===== src/rtl/sync_fifo_reader.sv =====
// Read-side master for sync_fifo: pops words through the FIFO read port and re-presents them on a
// valid/ready stream, using a head/skid buffer to hide the FIFO's registered read latency.
module sync_fifo_reader #(
  parameter int unsigned WIDTH = 8,
  parameter int unsigned CNT_W = 16
) (
  input  logic             clk,
  input  logic             rst,
  input  logic             fifo_empty,
  input  logic [WIDTH-1:0] fifo_data,
  output logic             fifo_rd_en,
  output logic             m_valid,
  input  logic             m_ready,
  output logic [WIDTH-1:0] m_data,
  input  logic             flush,
  output logic             busy,
  output logic [CNT_W-1:0] words_out
);

  logic [1:0]       cnt_q, cnt_d;
  logic [1:0]       occ;
  logic [1:0]       after_pop;
  logic             pend_q, pend_d;
  logic             valid_q, valid_d;
  logic             pop;
  logic [WIDTH-1:0] head_q, head_d;
  logic [WIDTH-1:0] skid_q, skid_d;
  logic [CNT_W-1:0] words_q, words_d;

  always_comb begin
    pop = valid_q && m_ready;
    occ = cnt_q + {1'b0, pend_q};

    // A read is allowed whenever the word it returns is guaranteed a buffer slot next cycle.
    fifo_rd_en = rst && !flush && !fifo_empty &&
                 ((occ < 2'd2) || ((occ == 2'd2) && pop));

    after_pop = cnt_q - {1'b0, pop};
    head_d    = head_q;
    skid_d    = skid_q;
    if (pop && (cnt_q == 2'd2)) begin
      head_d = skid_q;
    end
    if (pend_q) begin
      if (after_pop == 2'd0) begin
        head_d = fifo_data;
      end else begin
        skid_d = fifo_data;
      end
    end

    cnt_d  = after_pop + {1'b0, pend_q};
    pend_d = fifo_rd_en && !fifo_empty;
    if (flush) begin
      cnt_d  = 2'd0;
      pend_d = 1'b0;
    end

    valid_d = (cnt_d != 2'd0);
    words_d = words_q + CNT_W'(pop);
  end

  always_ff @(posedge clk or negedge rst) begin
    if (!rst) begin
      cnt_q   <= 2'd0;
      pend_q  <= 1'b0;
      valid_q <= 1'b0;
      head_q  <= '0;
      skid_q  <= '0;
      words_q <= '0;
    end else begin
      cnt_q   <= cnt_d;
      pend_q  <= pend_d;
      valid_q <= valid_d;
      head_q  <= head_d;
      skid_q  <= skid_d;
      words_q <= words_d;
    end
  end

  assign m_valid   = valid_q;
  assign m_data    = head_q;
  assign busy      = (cnt_q != 2'd0) || pend_q;
  assign words_out = words_q;

endmodule

===== config.mk =====
export PLATFORM = ihp-sg13g2
export DESIGN_NAME = sync_fifo_reader
export DESIGN_NICKNAME = d
export VERILOG_FILES = /design/src/rtl/sync_fifo_reader.sv
export SDC_FILE = /design/constraint.sdc
export NUM_CORES = 1
export LEC_CHECK = 0
export ABC_AREA = 1
export BUFFER_PORTS_ARGS = -buffer_cell sg13g2_buf_2
export CORE_MARGIN = 20
export CORE_UTILIZATION = 57
export CTS_CLUSTER_DIAMETER = 30
export DETAILED_ROUTE_END_ITERATION = 7
export PLACE_DENSITY = 0.84
export SLEW_MARGIN = 20
export SYNTH_ARGS = -nofsm -noshare
export SYNTH_HDL_FRONTEND = slang
export SYNTH_SLANG_ARGS = --single-unit

===== constraint.sdc =====
create_clock -name clk -period 3.15 [get_ports clk]
set_clock_uncertainty 0.15 [all_clocks]
set_input_delay 0.63 -clock clk [delete_from_list [all_inputs] [get_ports clk]]
set_output_delay 0.63 -clock clk [all_outputs]
set_load 0.02 [all_outputs]

==> results of run 1 <==
-- critical path, delay by kind of cell --
kind | cells | cell delay (ns)
buffers and inverters | 1 | 0.06
AND/OR/NAND/NOR | 9 | 1.48
-- logic make-up (layout without fill, tap and decap cells) --
family | after synthesis | after routing
and+or+nand+nor | 36 | 36
muxes | 8 | 8
DFF | 36 | 36
xor gates and xnor gates | 13 | 13
buffers and inverters | 24 | 81
AOI/OAI and AO/OA | 24 | 24
-- registers in the layout (all words and copies together), names as in the netlist --
signal     count
pend_q         1
cnt_q          2
m_valid        1
skid_q         8
words_out     16
m_data         8
-- routing by layer --
metal | share of wire | global-route usage | wire, um
Metal2 | 0.56 | 0.164 | 2860
Metal4 | 0.034 | 0 | 174
Metal3 | 0.40 | 0.0916 | 2050
Metal5 | 0 | 0 | 0
-- metrics by stage --
| step | utilization | total power, mW | cell area (um^2) |
|---|---|---|---|
| final | 0.746 | 1.37 | 3340 |
| after global placement | 0.712 | 1.15 | 3180 |
| after CTS | 0.746 | 1.38 | 3340 |
| after detailed placement | 0.712 | 1.16 | 3180 |
| after global routing | 0.746 | 1.43 | 3340 |
| after floorplan | - | 1.04 | 2790 |
-- cells in the mapped netlist --
cell / count / share of area
nand3_1: 4 / 0.013
nand2_1: 9 / 0.023
a21oi_1: 4 / 0.013
a22oi_1: 8 / 0.031
xor2_1: 4 / 0.021
nor3_2: 3 / 0.018
mux2_1: 8 / 0.052
nor2_1: 7 / 0.018
nand4_1: 3 / 0.012
nor2b_1: 5 / 0.016
nand2b_1: 3 / 0.0097
inv_1: 23 / 0.045
o21ai_1: 12 / 0.039
xnor2_1: 9 / 0.047
dfrbpq_1: 36 / 0.63
buf_1: 1 / 0.0026
nand3b_1: 2 / 0.0091
-- area by class of cell --
class | instances | area (um^2)
Timing Repair Buffer | 45 | 397
Sequential cell | 36 | 1760
Inverter | 23 | 125
Clock inverter | 4 | 21.8
Fill cell | 184 | 1140
Multi-Input combinational cell | 81 | 898
Clock buffer | 9 | 131
-- how the worst max path moves through the flow --
stage	end	slack, ns
finish	words_out[15]$_DFF_PN0_	0.94
detailed placement	words_out[14]$_DFF_PN0_	0.74
floorplan	words_out[14]$_DFF_PN0_	1.05
CTS	words_out[14]$_DFF_PN0_	0.96
global route	words_out[15]$_DFF_PN0_	0.77
global placement	words_out[15]$_DFF_PN0_	0.90
-- layout by cell type (no fill, tap or decap), drive strengths merged, types with 5 or more instances in the layout --
cell type,netlist,final
dfrbpq,36,36
nor2,7,7
nor2b,5,5
mux2,8,8
a22oi,8,8
nand2,9,9
buf,1,54
inv,23,27
xnor2,9,9
o21ai,12,12
-- report_power, final --
| group | total, mW | switching (mW) | internal, mW |
|---|---|---|---|
| Sequential | 0.870 | 0.0581 | 0.812 |
| Combinational | 0.287 | 0.159 | 0.128 |
| Clock | 0.210 | 0.102 | 0.108 |
==> flow_metrics.env, run 1 <==
export IMPL_status="finished clean"
export IMPL_rsz0062_at_grt="no"
export IMPL_pwr_density_cell_nw_per_um2=410
export IMPL_whs_ns=0.151
export IMPL_hold_viol=0
export IMPL_detail_route_vias_per_cell=6.10
export IMPL_start_kind="primary input"
export IMPL_synth_comb_area_leader="simple AND/OR/NAND/NOR gates"
export IMPL_ctsHoldBuffers=0
export IMPL_start_util=0.625
export IMPL_taps=0
export IMPL_worstMarginPinSlew_ns=0.436
export IMPL_dp_hpwl_mm=3.91
export IMPL_synth_compound_area_share=0.0830
export IMPL_rr_startpoint="words_out[0]$_DFF_PN0_"
export IMPL_ir_worst_vdd_mv=3.47
export IMPL_max_stage_delay_ns=0.25
export IMPL_reg2reg_depth=9
export IMPL_drtIter0Drc=79
export IMPL_criticalPathCategory="primary input to flip-flop"
export IMPL_required_ns=3.10
export IMPL_dr_total_vias=1208
export IMPL_synthMuxAreaShare=0.0520
export IMPL_post_place_ws_ns=0.737
export IMPL_rrSetupSlack_ns=1.20
export IMPL_slew_violations=0
export IMPL_routed_wl_mm=5.09
export IMPL_drtPass1Iterations=4
export IMPL_grt_max_degree=9
export IMPL_startpoint="m_ready"
export IMPL_syn_nets=154
export IMPL_rows=17
export IMPL_maxCapViolations=0
export IMPL_synth_cells=141
export IMPL_pin_count=40
export IMPL_post_cts_setup_buffers=0
export IMPL_tns_ns=0
export IMPL_numCtsBuffers=9
export IMPL_worstHoldStart="words_out[5]$_DFF_PN0_"
export IMPL_setup_viol=0
export IMPL_htreeDepth=3
export IMPL_hold_path_depth=1
export IMPL_crit_fanout=5
export IMPL_synth_area_um2=2790
export IMPL_diodes=0
export IMPL_clk_pin_slew_ns=0.04
export IMPL_die_w_um=110
export IMPL_leakagePower_nw=94.7
export IMPL_hold_class="flip-flop to flip-flop"
export IMPL_synth_seq_cells=36
export IMPL_coreArea_um2=4470
export IMPL_fin_crit_sh=0.701
export IMPL_cts_repair_resized=0
export IMPL_synth_xor_area_frac=0.0675
export IMPL_ant_nets=0
export IMPL_cts_root_buf="buf_4"
export IMPL_ys_seq_area_frac=0.631
export IMPL_grt_overflow=0
export IMPL_die_h_um=110
export IMPL_port_buffers=39
export IMPL_max_freq_mhz=453
export IMPL_layout_min_cycle_time_ns=2.21
export IMPL_syn_mean_instance_area_um2=19.8
export IMPL_endpoint_kind="flip-flop"
export IMPL_synthSimpleGateAreaFrac=0.119
export IMPL_finalNetCount=209
export IMPL_drive_gt1_frac=0.258
export IMPL_gp_congestion=0.533
export IMPL_slew_limit_headroom=0.826
export IMPL_crit_slowest_cell="nand4_1"
export IMPL_cts_num_sinks=36
export IMPL_r2r_end="words_out[15]$_DFF_PN0_"
export IMPL_wl_per_cell_um=25.7
export IMPL_route_detailed_drc=0
export IMPL_area_growth_syn_to_layout_pct=19.4
export IMPL_grt_pass1_wl_mm=8.07
export IMPL_cts_tree="built"
export IMPL_final_setup_worst_slack_ns=0.941
export IMPL_cp_arrival_ns=2.16
export IMPL_die_area_um2=12100
export IMPL_synth_warnings=1
export IMPL_crit_path_frequent_cell="nor3_2"
export IMPL_synthDistinctLibCells=17
export IMPL_worstHoldEndpoint="words_out[5]$_DFF_PN0_"
export IMPL_antenna_found_initial=0
export IMPL_drv_fanout=0
export IMPL_place_detailed_instances=185
export IMPL_clk_latency_ns=0.22
export IMPL_grt_pass1_vias=1251
export IMPL_grt_usage=0.0614
export IMPL_clockBufferDepth=2
export IMPL_stdcell_count=198
export IMPL_cp_cell_sequence="buf_2, nand3_1, nor3_2, nand4_1, nor3_2, nand4_1, nor3_2, nand3_1, nand2_1, nand2_1"
Power figures use the tool's default switching activity.
==> run 2: changes to the inputs <==
--- a/config.mk
+++ b/config.mk
@@ -8,10 +8,10 @@
 export ABC_AREA = 1
 export BUFFER_PORTS_ARGS = -buffer_cell sg13g2_buf_2
 export CORE_MARGIN = 20
-export CORE_UTILIZATION = 57
+export CORE_UTILIZATION = 53
 export CTS_CLUSTER_DIAMETER = 30
 export DETAILED_ROUTE_END_ITERATION = 7
-export PLACE_DENSITY = 0.84
+export PLACE_DENSITY = 0.79
 export SLEW_MARGIN = 20
 export SYNTH_ARGS = -nofsm -noshare
 export SYNTH_HDL_FRONTEND = slang
==> constraint.sdc (replaced) <==
create_clock -name clk -period 2.3 [get_ports clk]
set_clock_uncertainty 0.15 [all_clocks]
set_input_delay 0.46 -clock clk [delete_from_list [all_inputs] [get_ports clk]]
set_output_delay 0.46 -clock clk [all_outputs]
set_load 0.02 [all_outputs]
==> run 2 against run 1 <==
Wire length fell by 8.0%. Utilization fell by 6.5 points. Largest cell class unchanged. Final cell count did not move. Critical endpoint unchanged.
==> flow_metrics.env, run 2 (synthesized netlist as in run 1, its figures left out) <==
export IMPL_status="finished clean"
export IMPL_clk_latency_ns=0.22
export IMPL_port_buffers=39
export IMPL_pwr_density_cell_nw_per_um2=555
export IMPL_maxCapViolations=0
export IMPL_grt_usage=0.0549
export IMPL_ant_nets=0
export IMPL_clk_pin_slew_ns=0.04
export IMPL_rows=18
export IMPL_path_buf_inv=1
export IMPL_antenna_found_initial=0
export IMPL_start_util=0.570
export IMPL_finalNetCount=209
export IMPL_criticalPathCategory="primary input to flip-flop"
export IMPL_setup_viol=0
export IMPL_taps=0
export IMPL_clockBufferDepth=2
export IMPL_cts_root_buf="buf_4"
export IMPL_cts_tree="built"
export IMPL_mostFrequentLayoutCells="39 x buf_2, 36 x dfrbpq_1, 27 x inv_1, 12 x o21ai_1"
export IMPL_area_growth_syn_to_layout_pct=19.4
export IMPL_hold_class="flip-flop to flip-flop"
export IMPL_slew_limit_headroom=0.826
export IMPL_ctsHoldBuffers=0
export IMPL_dpl_instance_area_um2=3180
export IMPL_drive_gt1_frac=0.258
export IMPL_cts_repair_resized=0
export IMPL_required_ns=2.25
export IMPL_largest_reg_flops=16
export IMPL_fin_crit_sh=0.863
export IMPL_grt_overflow=0
export IMPL_crit_path_frequent_cell="nor3_2"
export IMPL_die_w_um=113
export IMPL_post_cts_setup_buffers=0
export IMPL_leakagePower_nw=118
export IMPL_numCtsBuffers=9
export IMPL_crit_slowest_cell="nand4_1"
export IMPL_drtPass1Iterations=4
export IMPL_coreArea_um2=4900
export IMPL_cp_top_family="simple AND/OR/NAND/NOR gates"
export IMPL_routed_wl_mm=4.68
export IMPL_pin_count=40
export IMPL_layout_min_cycle_time_ns=1.99
export IMPL_crit_fanout=5
export IMPL_ir_worst_vdd_mv=6.77
export IMPL_die_area_um2=12700
export IMPL_cp_arrival_ns=1.94
export IMPL_worstMarginPinSlew_ns=0.436
export IMPL_diodes=0
export IMPL_max_freq_mhz=504
export IMPL_rsz0062_at_grt="no"
export IMPL_drtIter0Drc=82
export IMPL_start_kind="primary input"
export IMPL_slew_violations=0
export IMPL_tns_ns=0
export IMPL_dp_hpwl_mm=3.66
export IMPL_gp_congestion=0.495
export IMPL_endpoint_kind="flip-flop"
export IMPL_max_stage_delay_ns=0.23
export IMPL_wl_per_cell_um=23.7
export IMPL_design_area_um2=3340
export IMPL_detail_route_vias_per_cell=5.57
export IMPL_finish_utilization=0.681
export IMPL_drv_fanout=0
export IMPL_layout_commonest_cell="buf_2"
export IMPL_htreeDepth=3
export IMPL_grt_pass1_vias=1170
export IMPL_grt_max_degree=9
export IMPL_dr_total_vias=1102
export IMPL_cp_cell_sequence="buf_2, nand3_1, nor3_2, nand4_1, nor3_2, nand4_1, nor3_2, nand3_1, nand2_1, nand2_1"
export IMPL_whs_ns=0.143
export IMPL_grt_pass1_wl_mm=7.24
export IMPL_hold_viol=0
export IMPL_route_detailed_drc=0
export IMPL_cts_num_sinks=36
export IMPL_die_h_um=113
-- run 2: cell counts in the layout (fill, tap and decap cells not counted) --
No cell type changed its count.
-- run 2: final timing paths --
check                                  startpoint                 endpoint  slack (ns)  cells after the start
setup / recovery                          m_ready  words_out[15]$_DFF_PN0_        0.31                     10
hold / removal             words_out[1]$_DFF_PN0_   words_out[1]$_DFF_PN0_        0.14                      1
setup reg to reg           words_out[0]$_DFF_PN0_  words_out[15]$_DFF_PN0_        0.40                      9
hold reg to reg            words_out[1]$_DFF_PN0_   words_out[1]$_DFF_PN0_        0.14                      1
max in group asynchronous                     rst   words_out[7]$_DFF_PN0_        0.97                      4
min in group asynchronous                     rst    skid_q[5]$_DFFE_PN0P_        0.51                      2
-- run 2: metrics by stage --
step | std cells | worst slack, ns | total power, mW
after CTS | 198 | 0.344 | 1.87
final | 198 | 0.315 | 1.85
after floorplan | 141 | 0.374 | 1.42
after global placement | 185 | 0.224 | 1.57
after detailed placement | 185 | 0.109 | 1.58
after global routing | 198 | 0.162 | 1.93
-- run 2: power breakdown --
part | internal [mW] | switching (mW) | total, mW
sequential | 1.11 | 0.0767 | 1.19
combinational | 0.175 | 0.203 | 0.378
clock | 0.148 | 0.137 | 0.285
total | 1.44 | 0.416 | 1.85
-- run 2: layout make-up --
type / instances / area, um^2
multi-input cells: 81 / 898
repair buffers: 45 / 397
fillers: 237 / 1560
clock inverters: 4 / 21.8
inverters: 23 / 125
flip-flops and latches: 36 / 1760
clock buffers: 9 / 131
-- run 2: worst reg2reg max path: stages, from the launching register on --
cell	delay, ns
dfrbpq_1	0.21
nand3_1	0.16
nor3_2	0.16
nand4_1	0.23
nor3_2	0.18
nand4_1	0.23
nor3_2	0.21
nand3_1	0.15
nand2_1	0.06
nand2_1	0.04
-- run 2: layer usage --
metal	GRT usage	wire length, um
Metal2	0.143	2610
Metal3	0.0842	2020
Metal4	0	63
Metal5	0	0
==> run 3: changes to the inputs <==
--- a/config.mk
+++ b/config.mk
@@ -8,10 +8,10 @@
 export ABC_AREA = 1
 export BUFFER_PORTS_ARGS = -buffer_cell sg13g2_buf_2
 export CORE_MARGIN = 20
-export CORE_UTILIZATION = 53
+export CORE_UTILIZATION = 45
 export CTS_CLUSTER_DIAMETER = 30
 export DETAILED_ROUTE_END_ITERATION = 7
-export PLACE_DENSITY = 0.79
+export PLACE_DENSITY = 0.68
 export SLEW_MARGIN = 20
 export SYNTH_ARGS = -nofsm -noshare
 export SYNTH_HDL_FRONTEND = slang
==> run 3 against run 2 <==
Non-clock buffer count did not move. Hold slack better by 0.0027 ns. Fmax is 3.4% higher. Critical path depth stayed put. Largest cell class unchanged. Wire length increased by 2.2%. Sequential cell count is the same. First-iteration DRC count decreased by 32%. Worst setup slack better by 0.066 ns. Register-to-register slack improved by 0.07 ns.
==> flow_metrics.env, run 3 (synthesized netlist as in run 1, its figures left out) <==
export IMPL_grt_pass1_wl_mm=7.46
export IMPL_die_area_um2=14100
export IMPL_slew_violations=0
export IMPL_grt_usage=0.0506
export IMPL_power_mw=1.87
export IMPL_rows=20
export IMPL_regArea_um2=1760
export IMPL_drv_fanout=0
export IMPL_required_ns=2.26
export IMPL_ir_worst_vdd_mv=2.53
export IMPL_layout_min_cycle_time_ns=1.92
export IMPL_dr_wl_metal3_mm=2.09
export IMPL_cts_root_buf="buf_4"
export IMPL_diodes=0
export IMPL_area_growth_syn_to_layout_pct=19.4
export IMPL_status="finished clean"
export IMPL_grt_max_degree=9
export IMPL_tns_ns=0
export IMPL_cts_tree="built"
export IMPL_clk_latency_ns=0.22
export IMPL_ant_nets=0
export IMPL_mostFrequentLayoutCells="39 x buf_2, 36 x dfrbpq_1, 27 x inv_1, 12 x o21ai_1"
export IMPL_dp_hpwl_mm=3.68
export IMPL_post_cts_setup_buffers=0
export IMPL_drive_gt1_frac=0.258
export IMPL_cts_repair_resized=0
export IMPL_startpoint="m_ready"
export IMPL_clockBufferDepth=2
export IMPL_grt_overflow=0
export IMPL_crit_end="words_out[15]$_DFF_PN0_"
export IMPL_nFillCells=338
export IMPL_hold_class="flip-flop to flip-flop"
export IMPL_start_util=0.472
export IMPL_endpoint_kind="flip-flop"
export IMPL_seq_power_share=0.638
export IMPL_drtPass1Iterations=4
export IMPL_rr_startpoint="words_out[0]$_DFF_PN0_"
export IMPL_gp_congestion=0.511
export IMPL_post_place_ws_ns=0.134
export IMPL_routed_wl_mm=4.79
export IMPL_clk_pin_slew_ns=0.04
export IMPL_finalNetCount=209
export IMPL_switchingPower_mw=0.430
export IMPL_coreArea_um2=5910
export IMPL_ctsHoldBuffers=0
export IMPL_p_clk_frac=0.155
export IMPL_route_detailed_drc=0
export IMPL_p_comb_frac=0.207
export IMPL_start_kind="primary input"
export IMPL_pwr_density_cell_nw_per_um2=559
export IMPL_cts_num_sinks=36
export IMPL_antenna_found_initial=0
export IMPL_detail_route_vias_per_cell=5.66
export IMPL_htreeDepth=3
export IMPL_wl_per_cell_um=24.2
export IMPL_pin_count=40
export IMPL_layout_commonest_cell="buf_2"
export IMPL_grt_pass1_vias=1170
export IMPL_p_int_mw=1.44
export IMPL_port_buffers=39
export IMPL_maxCapViolations=0
export IMPL_switching_share=0.230
export IMPL_setup_viol=0
export IMPL_reg2reg_depth=9
export IMPL_wl_metal2_mm=2.63
export IMPL_taps=0
export IMPL_rsz0062_at_grt="no"
export IMPL_die_h_um=119
export IMPL_criticalPathCategory="primary input to flip-flop"
export IMPL_crit_fanout=5
export IMPL_max_freq_mhz=521
export IMPL_multi_input_comb_area_um2=898
export IMPL_slew_limit_headroom=0.814
export IMPL_die_w_um=119
export IMPL_hold_viol=0
export IMPL_r2r_end="words_out[15]$_DFF_PN0_"
export IMPL_drtIter0Drc=56
export IMPL_finish_utilization=0.564
export IMPL_largest_reg_flops=16
export IMPL_dr_total_vias=1121
export IMPL_wl_metal4_um=61
export IMPL_numCtsBuffers=9
export IMPL_final_setup_worst_slack_ns=0.380
export IMPL_leakagePower_nw=175
export IMPL_rrSetupSlack_ns=0.47
export IMPL_cp_arrival_ns=1.87
export IMPL_worstMarginPinSlew_ns=0.467
export IMPL_fin_crit_sh=0.835
-- run 3: worst min-delay path by stage --
stage / from / endpoint / slack, ns / cells past startpoint
6_report: words_out[0]$_DFF_PN0_ / words_out[0]$_DFF_PN0_ / 0.15 / 1
2_1_floorplan: skid_q[0]$_DFFE_PN0P_ / skid_q[0]$_DFFE_PN0P_ / 0.15 / 1
5_1_grt: words_out[0]$_DFF_PN0_ / words_out[0]$_DFF_PN0_ / 0.17 / 1
3_3_place_gp: words_out[5]$_DFF_PN0_ / words_out[5]$_DFF_PN0_ / 0.13 / 1
3_5_place_dp: words_out[1]$_DFF_PN0_ / words_out[1]$_DFF_PN0_ / 0.14 / 1
4_1_cts: words_out[1]$_DFF_PN0_ / words_out[1]$_DFF_PN0_ / 0.15 / 1
-- run 3: cell type report --
cell class	count	share of cell area
inverters	23	0.0375
clock buffers	9	0.0392
clock inverters	4	0.00653
flip-flops and latches	36	0.529
multi-input cells	81	0.269
repair buffers	45	0.119
-- run 3: worst max-delay path, cell delays in order --
cell	delay, ns
buf_2	0.06
nand3_1	0.15
nor3_2	0.16
nand4_1	0.23
nor3_2	0.17
nand4_1	0.22
nor3_2	0.19
nand3_1	0.14
nand2_1	0.05
nand2_1	0.04
-- run 3: through the flow --
| stage | instance area, um^2 | hold slack (ns) | std cells |
|---|---|---|---|
| final | 3340 | 0.146 | 198 |
| after global routing | 3340 | 0.167 | 198 |
| after CTS | 3340 | 0.153 | 198 |
| after detailed placement | 3180 | 0.139 | 185 |
| after global placement | 3180 | 0.130 | 185 |
| after floorplan | 2790 | 0.150 | 141 |
-- run 3: power groups by stage --
stage / combinational (mW) / clock [mW] / sequential [mW]
floorplan: 0.172 / 0 / 1.25
global placement: 0.381 / 0 / 1.19
detailed placement: 0.391 / 0 / 1.20
CTS: 0.395 / 0.299 / 1.19
global route: 0.422 / 0.328 / 1.20
finish: 0.387 / 0.289 / 1.19
-- run 3: metal layers --
layer	vias up	global-route usage	part of all wire
Metal5	-	0	0
Metal1	605	-	-
Metal4	0	0	0.013
Metal2	502	0.136	0.55
Metal3	14	0.0747	0.44
